### config.mk
export PLATFORM = ihp-sg13g2
export DESIGN_NAME = txll_fsm
export DESIGN_NICKNAME = d
export VERILOG_FILES = /design/src/rtl/txll_fsm_pkg.sv /design/src/rtl/txll_fsm_wdog.sv /design/src/rtl/txll_fsm.sv
export SDC_FILE = /design/constraint.sdc
export NUM_CORES = 1
export LEC_CHECK = 0
export BUFFER_PORTS_ARGS = -buffer_cell sg13g2_buf_2
export CAP_MARGIN = 20
export CORE_UTILIZATION = 45
export DETAILED_ROUTE_END_ITERATION = 16
export PLACE_DENSITY = 0.85
export SYNTH_ARGS = -nofsm -noshare
export SYNTH_HDL_FRONTEND = slang
export SYNTH_SLANG_ARGS = --single-unit
export TNS_END_PERCENT = 100
### constraint.sdc
create_clock -name sys_clk -period 1.62 [get_ports sys_clk]
set_input_delay 0.324 -clock sys_clk [delete_from_list [all_inputs] [get_ports sys_clk]]
set_output_delay 0.324 -clock sys_clk [all_outputs]
set_load 0.1 [all_outputs]
### src/rtl/txll_fsm_pkg.sv
// Shared definitions for the TX link-layer FIFO writer.
//   state_t    : FSM encoding, also exported on txll2dbg[27:26]
//   *_BIT      : flag positions inside the 36-bit TX FIFO word
//   pack_word  : builds one TX FIFO word from data and flags
package txll_fsm_pkg;

  typedef enum logic [1:0] {
    ST_IDLE  = 2'd0,
    ST_DATA  = 2'd1,
    ST_ABORT = 2'd2,
    ST_DONE  = 2'd3
  } state_t;

  localparam int SOF_BIT = 32;
  localparam int EOF_BIT = 33;
  localparam int ABT_BIT = 34;

  localparam int C_MAX_DW_DEF  = 2048;
  localparam int C_TIMEOUT_DEF = 1024;

  function automatic logic [35:0] pack_word(input logic [31:0] data,
                                            input logic        sof,
                                            input logic        eof,
                                            input logic        abt);
    logic [35:0] w;
    w          = '0;
    w[31:0]    = data;
    w[SOF_BIT] = sof;
    w[EOF_BIT] = eof;
    w[ABT_BIT] = abt;
    return w;
  endfunction

endpackage

### src/rtl/txll_fsm_wdog.sv
// Payload idle watchdog.
//   sys_clk, sys_rst_n : clock, synchronous active-low reset
//   clr                : restart the idle count (beat seen or not in DATA)
//   en                 : count this cycle as idle
//   expire             : idle count has reached C_TIMEOUT-1
module txll_fsm_wdog #(
  parameter int C_TIMEOUT = 1024
) (
  input  logic sys_clk,
  input  logic sys_rst_n,
  input  logic clr,
  input  logic en,
  output logic expire
);

  localparam int W = $clog2(C_TIMEOUT) + 1;

  logic [W-1:0] idle_q;

  // Counter saturates at the expire value so it never wraps back to zero.
  always_ff @(posedge sys_clk) begin
    if (!sys_rst_n) begin
      idle_q <= '0;
    end else if (clr) begin
      idle_q <= '0;
    end else if (en && !expire) begin
      idle_q <= idle_q + W'(1);
    end
  end

  assign expire = (idle_q == W'(C_TIMEOUT - 1));

endmodule

### src/rtl/txll_fsm.sv
// Transmit link-layer FIFO writer: frames a FIS header plus txdma payload
// dwords into the 36-bit TX FIFO (sof/eof/abort flags), with backpressure,
// idle-timeout abort and sticky violation flags.
//   sys_clk, sys_rst_n          : clock, synchronous active-low reset
//   port2txll_*  / txll2port_*  : FIS request (hdr, len) and ack/done/err pulses
//   txdma2txll_* / txll2txdma_* : payload dwords in, backpressure out
//   wr_*                        : TX FIFO write side (registered wr_en/wr_di)
//   wr_eof_rdy                  : pulse once the EOF dword has been written
//   txll2dbg                    : {af, full, ovf, fullwr, state, wr_count, cnt}
module txll_fsm
  import txll_fsm_pkg::*;
#(
  parameter int C_MAX_DW  = C_MAX_DW_DEF,
  parameter int C_CNT_W   = 12,
  parameter int C_TIMEOUT = C_TIMEOUT_DEF
) (
  input  logic               sys_clk,
  input  logic               sys_rst_n,
  input  logic               port2txll_req,
  input  logic [31:0]        port2txll_fis_hdr,
  input  logic [C_CNT_W-1:0] port2txll_len,
  output logic               txll2port_ack,
  output logic               txll2port_done,
  output logic               txll2port_err,
  input  logic               txdma2txll_wr_en,
  input  logic [31:0]        txdma2txll_wr_di,
  output logic               txll2txdma_wr_full,
  output logic               wr_clk,
  output logic               wr_en,
  output logic [35:0]        wr_di,
  input  logic               wr_full,
  input  logic               wr_almost_full,
  input  logic [9:0]         wr_count,
  output logic               wr_eof_rdy,
  output logic [31:0]        txll2dbg
);

  state_t             state_q, state_d;
  logic [C_CNT_W-1:0] cnt_q, cnt_d;
  logic               ovf_q, fullwr_q;
  logic               wr_en_p1, wr_en_d;
  logic [35:0]        wr_di_p1, wr_di_d;
  logic               ack_p1, ack_d;
  logic               done_p1, done_d;
  logic               err_p1, err_d;
  logic               beat;
  logic               expire;

  assign wr_clk = sys_clk;

  // Backpressure tracks the FIFO threshold only while payload is expected.
  assign txll2txdma_wr_full = (state_q == ST_DATA) ? wr_almost_full : 1'b1;
  assign beat = (state_q == ST_DATA) && txdma2txll_wr_en && !wr_almost_full;

  txll_fsm_wdog #(
    .C_TIMEOUT (C_TIMEOUT)
  ) u_wdog (
    .sys_clk   (sys_clk),
    .sys_rst_n (sys_rst_n),
    .clr       (beat || (state_q != ST_DATA)),
    .en        (state_q == ST_DATA),
    .expire    (expire)
  );

  always_comb begin
    state_d = state_q;
    cnt_d   = cnt_q;
    wr_en_d = 1'b0;
    wr_di_d = wr_di_p1;
    ack_d   = 1'b0;
    err_d   = 1'b0;
    done_d  = 1'b0;
    unique case (state_q)
      ST_IDLE: begin
        if (port2txll_req && !wr_almost_full) begin
          if (port2txll_len > C_CNT_W'(C_MAX_DW)) begin
            err_d = 1'b1;
          end else begin
            wr_en_d = 1'b1;
            wr_di_d = pack_word(port2txll_fis_hdr, 1'b1, (port2txll_len == '0), 1'b0);
            ack_d   = 1'b1;
            cnt_d   = port2txll_len;
            state_d = (port2txll_len == '0) ? ST_DONE : ST_DATA;
          end
        end
      end
      ST_DATA: begin
        if (beat) begin
          wr_en_d = 1'b1;
          wr_di_d = pack_word(txdma2txll_wr_di, 1'b0, (cnt_q == C_CNT_W'(1)), 1'b0);
          cnt_d   = cnt_q - C_CNT_W'(1);
          if (cnt_q == C_CNT_W'(1)) state_d = ST_DONE;
        end else if (expire) begin
          state_d = ST_ABORT;
        end
      end
      ST_ABORT: begin
        if (!wr_almost_full) begin
          wr_en_d = 1'b1;
          wr_di_d = pack_word(32'h0, 1'b0, 1'b1, 1'b1);
          err_d   = 1'b1;
          state_d = ST_IDLE;
        end
      end
      ST_DONE: begin
        // The EOF dword is on wr_en during this state, so the registered
        // done pulse lands one cycle after it.
        done_d  = 1'b1;
        state_d = ST_IDLE;
      end
      default: state_d = ST_IDLE;
    endcase
  end

  // ---- output register stage (p1) ----
  always_ff @(posedge sys_clk) begin
    if (!sys_rst_n) begin
      state_q  <= ST_IDLE;
      cnt_q    <= '0;
      ovf_q    <= 1'b0;
      fullwr_q <= 1'b0;
      wr_en_p1 <= 1'b0;
      wr_di_p1 <= '0;
      ack_p1   <= 1'b0;
      done_p1  <= 1'b0;
      err_p1   <= 1'b0;
    end else begin
      state_q  <= state_d;
      cnt_q    <= cnt_d;
      ovf_q    <= ovf_q | (txdma2txll_wr_en & txll2txdma_wr_full);
      fullwr_q <= fullwr_q | (wr_en_p1 & wr_full);
      wr_en_p1 <= wr_en_d;
      wr_di_p1 <= wr_di_d;
      ack_p1   <= ack_d;
      done_p1  <= done_d;
      err_p1   <= err_d;
    end
  end

  assign wr_en          = wr_en_p1;
  assign wr_di          = wr_di_p1;
  assign txll2port_ack  = ack_p1;
  assign txll2port_done = done_p1;
  assign txll2port_err  = err_p1;
  assign wr_eof_rdy     = done_p1;

  always_comb begin
    txll2dbg                = '0;
    txll2dbg[31]            = wr_almost_full;
    txll2dbg[30]            = wr_full;
    txll2dbg[29]            = ovf_q;
    txll2dbg[28]            = fullwr_q;
    txll2dbg[27:26]         = state_q;
    txll2dbg[25:16]         = wr_count;
    txll2dbg[C_CNT_W-1:0]   = cnt_q;
  end

endmodule

# Word-level counts from Yosys, hierarchy flattened
# Index checks and enable logic that the tools add are counted.
# W data, S select, Z words.
classes:
  n_mux: 27
  magnitude_cmp: 1
  eq_ne: 12
  add_sub_neg: 2
  n_reduce_logical: 16
  bitwise_logic: 5
op_table:
  columns: ["cell", "n"]
  rows:
  - ["$mux W36", 4]
  - ["$pmux W36 S3", 1]
  - ["$mux W12", 3]
  - ["$pmux W12 S2", 1]
  - ["$mux W2", 7]
  - ["$eq A12 B1 Y1 const B", 1]
  - ["$gt A12 B12 Y1 const B", 1]
  - ["$logic_not A12 Y1", 1]
  - ["$sub A12 B1 Y12 const B", 1]
  - ["$add A11 B1 Y11 const B", 1]
  - ["$eq A11 B10 Y1 const B", 1]
  - ["$reduce_and A5 Y1", 2]
  - ["$mux W1", 8]
  - ["$ne A2 B2 Y1 const B", 4]
  - ["$pmux W2 S4", 1]
  - ["$ne A3 B3 Y1 const B", 2]
  - ["$eq A2 B2 Y1 const B", 2]
  - ["$logic_and A1 B1 Y1", 4]
  - ["$reduce_and A4 Y1", 1]
  - ["$pmux W1 S3", 1]
  - ["$reduce_bool A3 Y1", 1]
  - ["$and A1 B1 Y1", 2]
  - ["$eq A2 B1 Y1 const B", 1]
  - ["$logic_not A1 Y1", 2]
  - ["other kinds (9)", 10]
totals:
  register_bits: 67
  input_bits: 92
  output_inout_bits: 75
  word_cells: 73

# Depth between registers and ports, before layout
# Gate-level depths: netlist of the first run.
logic_depth:
  depth_word: 5
  mapped_depth: 9
  ltp_nobuf: 5

# Cells and area by module
# A second synthesis of the first run with hierarchy kept.
unflattened:
  hier_cells: 442
  hier_area_um2: 7221.2
by_module_without_submodules:
  columns: ["module", "seq_area_each_um2", "area_per_inst_um2", "n_inst", "cells_per_inst"]
  rows:
  - ["txll_fsm", 2694.4, 6158.0, 1, 380]
  - ["txll_fsm_wdog", 538.9, 1063.2, 1, 62]

==> metrics.cfg, run 1 <==
[run_status]
status = finished with violations
violations = fanout limit

[grt]
use_metal2 = 0.223
gr-max-usage-layer = Metal2
grt_pass1_vias = 3980
grt_max_degree = 17
grt_use_metal4 = 0.000695
antenna_found_initial = 0
use_metal3 = 0.130
grt_pass1_wl_um = 25900
grt_use_total = 0.0855
grt-ovfl-total = 0

[final_layout]
final_nets = 760
fin_cells = 680
seq_area_um2 = 3240
drive_above_1_share = 0.259
n_fill_cell = 878
multi_input_area_um2 = 3350
area_growth_pct = 29.1
diodes = 0

[power]
ir_drop_mv = 8.08
power_mw = 5.06
p_per_area_nw_per_um2 = 541
p_leak_nw = 446

[worst_hold_path]
hold_depth = 3
holdCritStartpoint = wr_full
hp-class = primary input to flip-flop
hold_end = fullwr_q

[logic_synthesis]
yosysMostFrequentCell = dfrbpq_1
synth_area_um2 = 7240
synthTopCellsByCount = dfrbpq_1, buf_1, nor3_1
synth.largest_area_cell = dfrbpq_1
synth_top_area_frac = 0.447
ys_warn_count = 1
synth_ff_type = dfrbpq_1
syn_inst = 442
ys_seq_area_frac = 0.447
synth-seq-cells = 66
synthTopCellsByArea = dfrbpq_1, mux2_1, a221oi_1
yosys.cell_types.count = 32
syn_avg_cell_area_um2 = 16.4

[clocking]
insertion_delay_ns = 0.33
cts_tree = built
h-tree-depth = 4
clockRootBuffer = buf_4
hold_buffers = 0
cts_buffers = 17
ctsLongestPathBuffers = 2
clkSlewWorstSetupHoldPaths_ns = 0.03

[detailed_routing]
via_per_inst = 5.66
postRouteAntennaNets = 0
routed_wl_um = 16800
first_pass_iters = 4
drc = 0
dr.first_iter.drc_count = 258
wl_per_cell_um = 24.7
vias = 3851

[floorplan]
die_area_um2 = 26200
taps = 0
rows = 33
die_w_um = 162
pin_count = 167
die_h_um = 162
start_util = 0.460
core_um2 = 15700

[sta]
setup_slack_ns = 0.0636
clock_skew_ns = 0.00455
drv_slew = 0
tightest_slew_ns = 0.353
setup_violations = 0
tns_ns = 0
fanout_violations = 1
relSlewSlack = 0.859
rsz0062_at_grt = no
final_hold_viol_count = 0

[placed_design]
gp_congestion = 0.539
dp.cells = 646
hpwl_um = 13800
numPortBuffers = 141
place_ws_ns = 0.0173

[critical_path]
r2r_start = state_q[1]
required_ns = 1.30
r2r_cells = 8
cp.arrival_ns = 1.23
critical_path_class = clock port to output pin
cp-end-kind = output pin
reg2reg_slack_ns = 0.17
path_max_fanout = 16
r2r_end = wr_di[25]
critPathLaunchType = clock port

[job]
maxCapViolCount = 0

[power by group]
| part | internal [mW] | switching [mW] | total (mW) |
|---|---|---|---|
| clock | 0.799 | 0.586 | 1.39 |
| combinational | 0.394 | 0.855 | 1.25 |
| sequential | 2.37 | 0.0538 | 2.43 |
| total | 3.57 | 1.49 | 5.06 |
[worst max-delay path, cell delays in order]
cell	delay, ns
buf_4	0.16
buf_8	0.12
buf_4	0.14
[layout by cell type, fill, tap and decap left out, types with 11 or more instances in the layout]
master	n
nand2b_1	11
tiehi	66
nor2_1	32
a21oi_1	21
nor2b_1	36
o21ai_1	21
dfrbpq_1	64
nor3_1	38
mux2_1	35
buf_2	145
inv_1	23
nand2_1	16
a221oi_1	35
buf_1	51
buf_8	16
[timing repair]
item                                    in CTS  in global routing
setup buffers                                0                  3
gates cloned                                 0                  0
hold endpoints to repair                     0                  0
pin swaps                                    0                  1
endpoints found under the setup margin       1                  2
resized for setup                            1                  0
[state kept, by name, summed over array words and instances, names as in the netlist]
register / cells
txll2port_done: 1
cnt_q: 12
txll2port_err: 1
fullwr_q: 1
ovf_q: 1
state_q: 2
u_wdog.idle_q: 11
wr_di: 35
wr_en: 1
txll2port_ack: 1
[metal layers]
layer / wire length [um] / vias to the layer above
Metal1: - / 2006
Metal2: 9150 / 1762
Metal3: 7290 / 83
Metal4: 375 / 0
Metal5: 0 / -
[cell type report]
| cell class | instances | share of cell area |
|---|---|---|
| Clock buffer | 19 | 0.0442 |
| Inverter | 12 | 0.00737 |
| Clock inverter | 13 | 0.00757 |
| Tie cell | 71 | 0.0551 |
| Timing Repair Buffer | 196 | 0.181 |
| Sequential cell | 66 | 0.346 |
| Multi-Input combinational cell | 303 | 0.358 |
[worst max-delay path by stage]
stage                                  from            endpoint  slack, ns  depth (start not counted)
after global routing             state_q[1]           wr_di[25]       0.03                          8
after CTS                           sys_clk              wr_clk       0.05                          3
final                               sys_clk              wr_clk       0.06                          3
after floorplan                  state_q[0]  txll2txdma_wr_full       0.01                          5
after detailed placement   port2txll_len[0]           wr_di[16]       0.02                          8
after global placement    port2txll_len[11]           wr_di[18]       0.06                          8
[stage by stage]
| stage | hold slack [ns] | area [um2] | utilization |
|---|---|---|---|
| after global routing | 0.174 | 9350 | 0.594 |
| after floorplan | 0.257 | 7750 | - |
| after global placement | 0.267 | 8850 | 0.562 |
| final | 0.199 | 9350 | 0.594 |
| after CTS | 0.185 | 9330 | 0.592 |
| after detailed placement | 0.279 | 8850 | 0.562 |
[logic make-up (layout without fill, tap and decap cells)]
logic type / Yosys count / in the layout / share of synthesized area
multiplexers: 35 / 35 / 0.0877
AND/OR/NAND/NOR: 176 / 176 / 0.224
XOR/XNOR: 8 / 8 / 0.0160
other: 2 / 71 / 0.00200
buffers and inverters: 71 / 240 / 0.0892
AO/OA/AOI/OAI: 84 / 84 / 0.134
flip-flops: 66 / 66 / 0.447
Note: power is estimated with default switching activity, not from simulation.
==> run 2, diff against run 1 <==
--- a/config.mk
+++ b/config.mk
@@ -7,9 +7,9 @@
 export LEC_CHECK = 0
 export BUFFER_PORTS_ARGS = -buffer_cell sg13g2_buf_2
 export CAP_MARGIN = 20
-export CORE_UTILIZATION = 45
+export CORE_UTILIZATION = 51
 export DETAILED_ROUTE_END_ITERATION = 16
-export PLACE_DENSITY = 0.85
+export PLACE_DENSITY = 0.93
 export SYNTH_ARGS = -nofsm -noshare
 export SYNTH_HDL_FRONTEND = slang
 export SYNTH_SLANG_ARGS = --single-unit
==> run 2 against run 1 <==
Net effect:
- the flow still finishes with violations (fanout limit)
- critical path depth unchanged
- clock skew down 0.0019 ns
- wire length grew 1.5%
- final cell count stayed put
- utilization is 8.1 points higher
- first-iteration DRC count up 15%
- final area rose by 0.19%
- clock power about the same
- non-clock buffer count unchanged
==> metrics.cfg, run 2 (synthesized netlist as in run 1, its figures left out) <==
[run_status]
status = finished with violations
violations = fanout limit

[final_layout]
layout_common_cells = buf_2, tiehi, dfrbpq_1
final_common_cell = buf_2
diodes = 0
multi_input_area_um2 = 3350
n_fill_cell = 663
final_design_area_no_fill_um2 = 9370
drive_above_1_share = 0.262
final_nets = 760
largest_reg_flops = 35
fin_cells = 680
utilization = 0.674
seq_area_um2 = 3240
area_growth_pct = 29.4

[floorplan]
rows = 31
taps = 0
pin_count = 167
die_h_um = 154
start_util = 0.521
core_um2 = 13900
die_area_um2 = 23800
die_w_um = 154

[clocking]
cts_setup_buffers = 0
cts_buffers = 17
insertion_delay_ns = 0.33
cts_tree = built
h-tree-depth = 4
clockRootBuffer = buf_4
ctsLongestPathBuffers = 2
clkSlewWorstSetupHoldPaths_ns = 0.03

[detailed_routing]
via_per_inst = 5.71
first_pass_iters = 4
postRouteAntennaNets = 0
drc = 0
vias = 3884
routed_wl_um = 17100
wl_per_cell_um = 25.1
dr.first_iter.drc_count = 297

[worst_hold_path]
hold_depth = 3
holdCritStartpoint = wr_full
hold_end = fullwr_q
hp-class = primary input to flip-flop

[sta]
tns_ns = 0
hold_slack_ns = 0.199
tightest_slew_ns = 0.321
setup_violations = 0
clock_skew_ns = 0.00267
rsz0062_at_grt = no
fanout_violations = 1
relSlewSlack = 0.872
setup_slack_ns = 0.0653
final_hold_viol_count = 0
drv_slew = 0

[critical_path]
critPathLaunchType = clock port
r2r_end = wr_di[15]
r2r_start = state_q[0]
r2r_cells = 6
path_max_fanout = 16
reg2reg_slack_ns = 0.22
cp-end-kind = output pin
critical_path_class = clock port to output pin
cp.arrival_ns = 1.23
required_ns = 1.30

[grt]
grt-ovfl-total = 0
grt_max_degree = 17
grt_use_total = 0.0972
grt_pass1_vias = 3945
grt_pass1_wl_um = 26300
antenna_found_initial = 0

[placed_design]
place_ws_ns = 0.0549
hpwl_um = 14000
numPortBuffers = 141
postPlaceCellArea_um2 = 8890
gp_congestion = 0.537
dp.cells = 649

[power]
power_frac_seq = 0.482
swShare = 0.294
p_per_area_nw_per_um2 = 540
ir_drop_mv = 11.5
power_frac_clock = 0.271
p_leak_nw = 344
p_sw_mw = 1.49
power_mw = 5.05
combPwrFrac = 0.247
internal_power_mw = 3.57

[job]
maxCapViolCount = 0

run 2: cell types whose count changed in the layout (fill, tap and decap cells not counted):
cell   before  now
buf_2     145  146
buf_1      51   49
buf_8      16   17
run 2: timing repair:
action	CTS	global route
endpoints found under the setup margin	1	0
hold buffers	0	0
gates resized for setup	1	0
endpoints found under the hold margin	0	0
run 2: routing by layer:
layer,global-route usage,part of all wire,routed length (um)
Metal2,0.254,0.53,9070
Metal3,0.143,0.42,7140
Metal4,0.00657,0.050,857
Metal5,0,0,0
run 2: power by group through the flow:
| stage | Clock (mW) | Sequential [mW] | Combinational, mW |
|---|---|---|---|
| after floorplan | 0.0963 | 2.85 | 0.621 |
| after global placement | 0.102 | 2.45 | 1.20 |
| after detailed placement | 0.102 | 2.46 | 1.23 |
| after CTS | 1.40 | 2.43 | 1.24 |
| after global routing | 1.48 | 2.44 | 1.32 |
| final | 1.37 | 2.44 | 1.25 |
run 2: how the worst max path moves through the flow:
stage,from,end,slack (ns),cells after the start
after floorplan,state_q[0],txll2txdma_wr_full,0.01,5
after global placement,port2txll_len[5],wr_di[22],0.13,9
after detailed placement,port2txll_len[5],wr_di[10],0.05,9
after CTS,sys_clk,wr_clk,0.05,3
after global routing,sys_clk,wr_clk,0.03,3
final,sys_clk,wr_clk,0.07,3
run 2: layout make-up:
class                      count  share of cell area
multi-input combinational    303               0.358
sequential                    66               0.346
timing repair buffer         196               0.183
tie                           71              0.0550
clock buffer                  19              0.0442
clock inverter                13             0.00755
inverter                      12             0.00736
run 2: critical path, cell delays in order:
cell	delay, ns
buf_4	0.16
buf_8	0.12
buf_4	0.14
==> run 3, diff against run 2 <==
--- a/config.mk
+++ b/config.mk
@@ -12,5 +12,6 @@
 export PLACE_DENSITY = 0.93
 export SYNTH_ARGS = -nofsm -noshare
 export SYNTH_HDL_FRONTEND = slang
+export SYNTH_HIERARCHICAL = 1
 export SYNTH_SLANG_ARGS = --single-unit
 export TNS_END_PERCENT = 100
==> run 3 against run 2 <==
Net effect:
- the flow still finishes with violations (fanout limit)
- global-route usage about the same
- power fell by 0.49%
- non-clock buffer count down 2
- combinational power about the same
- critical path depth stayed put
- synthesized cell count unchanged
- synthesized area decreased by 0.28%
- utilization is 1.0 points higher
- register-to-register slack lost 0.09 ns
- critical path type unchanged
- critical endpoint unchanged
- largest power group unchanged
==> metrics.cfg, run 3 <==
[logic_synthesis]
synth.largest_area_cell = dfrbpq_1
ys_warn_count = 4
synthTopCellsByCount = dfrbpq_1, nor3_1, buf_1, nor2b_1, mux2_1
yosys.cell_types.count = 32
syn_inst = 442
synth_ff_type = dfrbpq_1
syn_avg_cell_area_um2 = 16.3
synth_top_area_frac = 0.448
synth-seq-cells = 66
synth_area_um2 = 7220
ys_seq_area_frac = 0.448
synthTopCellsByArea = dfrbpq_1, mux2_1, a221oi_1
yosysMostFrequentCell = dfrbpq_1

[critical_path]
critPathMaxStageDelay_ns = 0.16
cp.arrival_ns = 1.24
crit_slowest_cell = buf_4
critPathLaunchType = clock port
critical_path_class = clock port to output pin
critPathBufInv = 3
reg2reg_slack_ns = 0.13
startpoint = sys_clk
worst-path-stages = 3
r2r_cells = 7
path_delay_family = buffers and inverters
cp-end-kind = output pin
crit_path_frequent_cell = buf_4
crit_chain = buf_4 > buf_8 > buf_4
path_max_fanout = 16
r2r_end = wr_di[23]
required_ns = 1.30
endpoint = wr_clk
r2r_start = state_q[0]

[detailed_routing]
first_pass_iters = 5
dr.first_iter.drc_count = 315
wl_metal2_um = 9310
wl_per_cell_um = 25.4
wl_metal3_um = 7420
wl_metal4_um = 605
vias = 4030
drc = 0
via_per_inst = 5.89
routed_wl_um = 17300
postRouteAntennaNets = 0

[floorplan]
taps = 0
die_h_um = 154
die_area_um2 = 23700
core_um2 = 13900
die_w_um = 154
rows = 31
start_util = 0.520
pin_count = 167

[sta]
clock_skew_ns = 0.00406
tns_ns = 0
drv_slew = 0
relSlewSlack = 0.836
tightest_slew_ns = 0.412
final_hold_viol_count = 0
hold_slack_ns = 0.194
rsz0062_at_grt = no
setup_violations = 0
fanout_violations = 1

[power]
power_mw = 5.03
power_frac_clock = 0.275
swShare = 0.294
internal_power_mw = 3.55
p_per_area_nw_per_um2 = 529
p_sw_mw = 1.48
combPwrFrac = 0.242
power_frac_seq = 0.484
ir_drop_mv = 13.1
p_leak_nw = 332

[run_status]
status = finished with violations
violations = fanout limit

[final_layout]
final_design_area_no_fill_um2 = 9510
final_common_cell = buf_2
final_nets = 764
drive_above_1_share = 0.260
largest_reg_flops = 35
layout_common_cells = buf_2, tiehi, dfrbpq_1
diodes = 0
area_growth_pct = 31.7

[placed_design]
numPortBuffers = 141
postPlaceCellArea_um2 = 9030
hpwl_um = 14200
gp_congestion = 0.540

[clocking]
h-tree-depth = 4
cts_setup_buffers = 0
clkSlewWorstSetupHoldPaths_ns = 0.03
clockRootBuffer = buf_4
cts_buffers = 17
hold_buffers = 0
insertion_delay_ns = 0.33
ctsLongestPathBuffers = 2
cts_tree = built

[job]
maxCapViolCount = 0

[grt]
grt_pass1_vias = 4104
grt_max_degree = 17
antenna_found_initial = 0
grt-ovfl-total = 0
grt_pass1_wl_um = 26500
grt_use_total = 0.0968

[worst_hold_path]
hp-class = primary input to flip-flop

## run 3: cells by family after synthesis
kind of cell | after synthesis | share of synthesized area
and+or+nand+nor | 178 | 0.236
AOI/OAI and AO/OA | 97 | 0.151
DFF | 66 | 0.448
buffers and inverters | 63 | 0.0739
muxes | 35 | 0.0879
other | 3 | 0.00302
## run 3: power by group through the flow
| stage | Clock (mW) | Combinational (mW) | Sequential (mW) |
|---|---|---|---|
| final | 1.38 | 1.22 | 2.43 |
| after detailed placement | 0.102 | 1.20 | 2.45 |
| after global placement | 0.102 | 1.17 | 2.45 |
| after CTS | 1.40 | 1.21 | 2.43 |
| after floorplan | 0.0963 | 0.553 | 2.86 |
| after global routing | 1.47 | 1.29 | 2.44 |
## run 3: layout make-up
type                    count  area [um2]
flip-flops and latches     66        3240
fillers                   689        4390
tie cells                  71         515
clock buffers              19         414
multi-input cells         310        3430
repair buffers            194        1780
inverters                  11        61.7
clock inverters            13        70.8
## run 3: repair_timing
item	CTS	global route
resized for setup	1	1
setup endpoints to repair	1	1
pin swaps	0	0
## run 3: worst min path at each step
stage,startpoint,to,cells past startpoint
2_1_floorplan,fullwr_q,fullwr_q,2
3_3_place_gp,ovf_q,ovf_q,2
3_5_place_dp,fullwr_q,fullwr_q,2
4_1_cts,wr_full,fullwr_q,3
5_1_grt,wr_full,fullwr_q,3
6_report,wr_full,fullwr_q,3
## run 3: routing by layer
layer / GRT usage / part of all wire
Metal2: 0.256 / 0.54
Metal3: 0.144 / 0.43
Metal4: 0.000579 / 0.035
Metal5: 0 / 0.00058
## run 3: worst register-to-register path: stages, from the launching register on
cell      delay (ns)
dfrbpq_2        0.22
inv_1           0.09
and3_1          0.12
a221oi_1        0.32
buf_1           0.23
buf_1           0.18
a221oi_1        0.08
nor3_1          0.12
## run 3: metrics by stage
step	util	worst slack [ns]	std cells
6_report	0.684	0.0605	684
4_1_cts	0.684	0.0502	684
3_3_place_gp	0.650	0.104	653
2_1_floorplan	-	0.00891	510
3_5_place_dp	0.650	0.0261	653
5_1_grt	0.684	0.00952	684
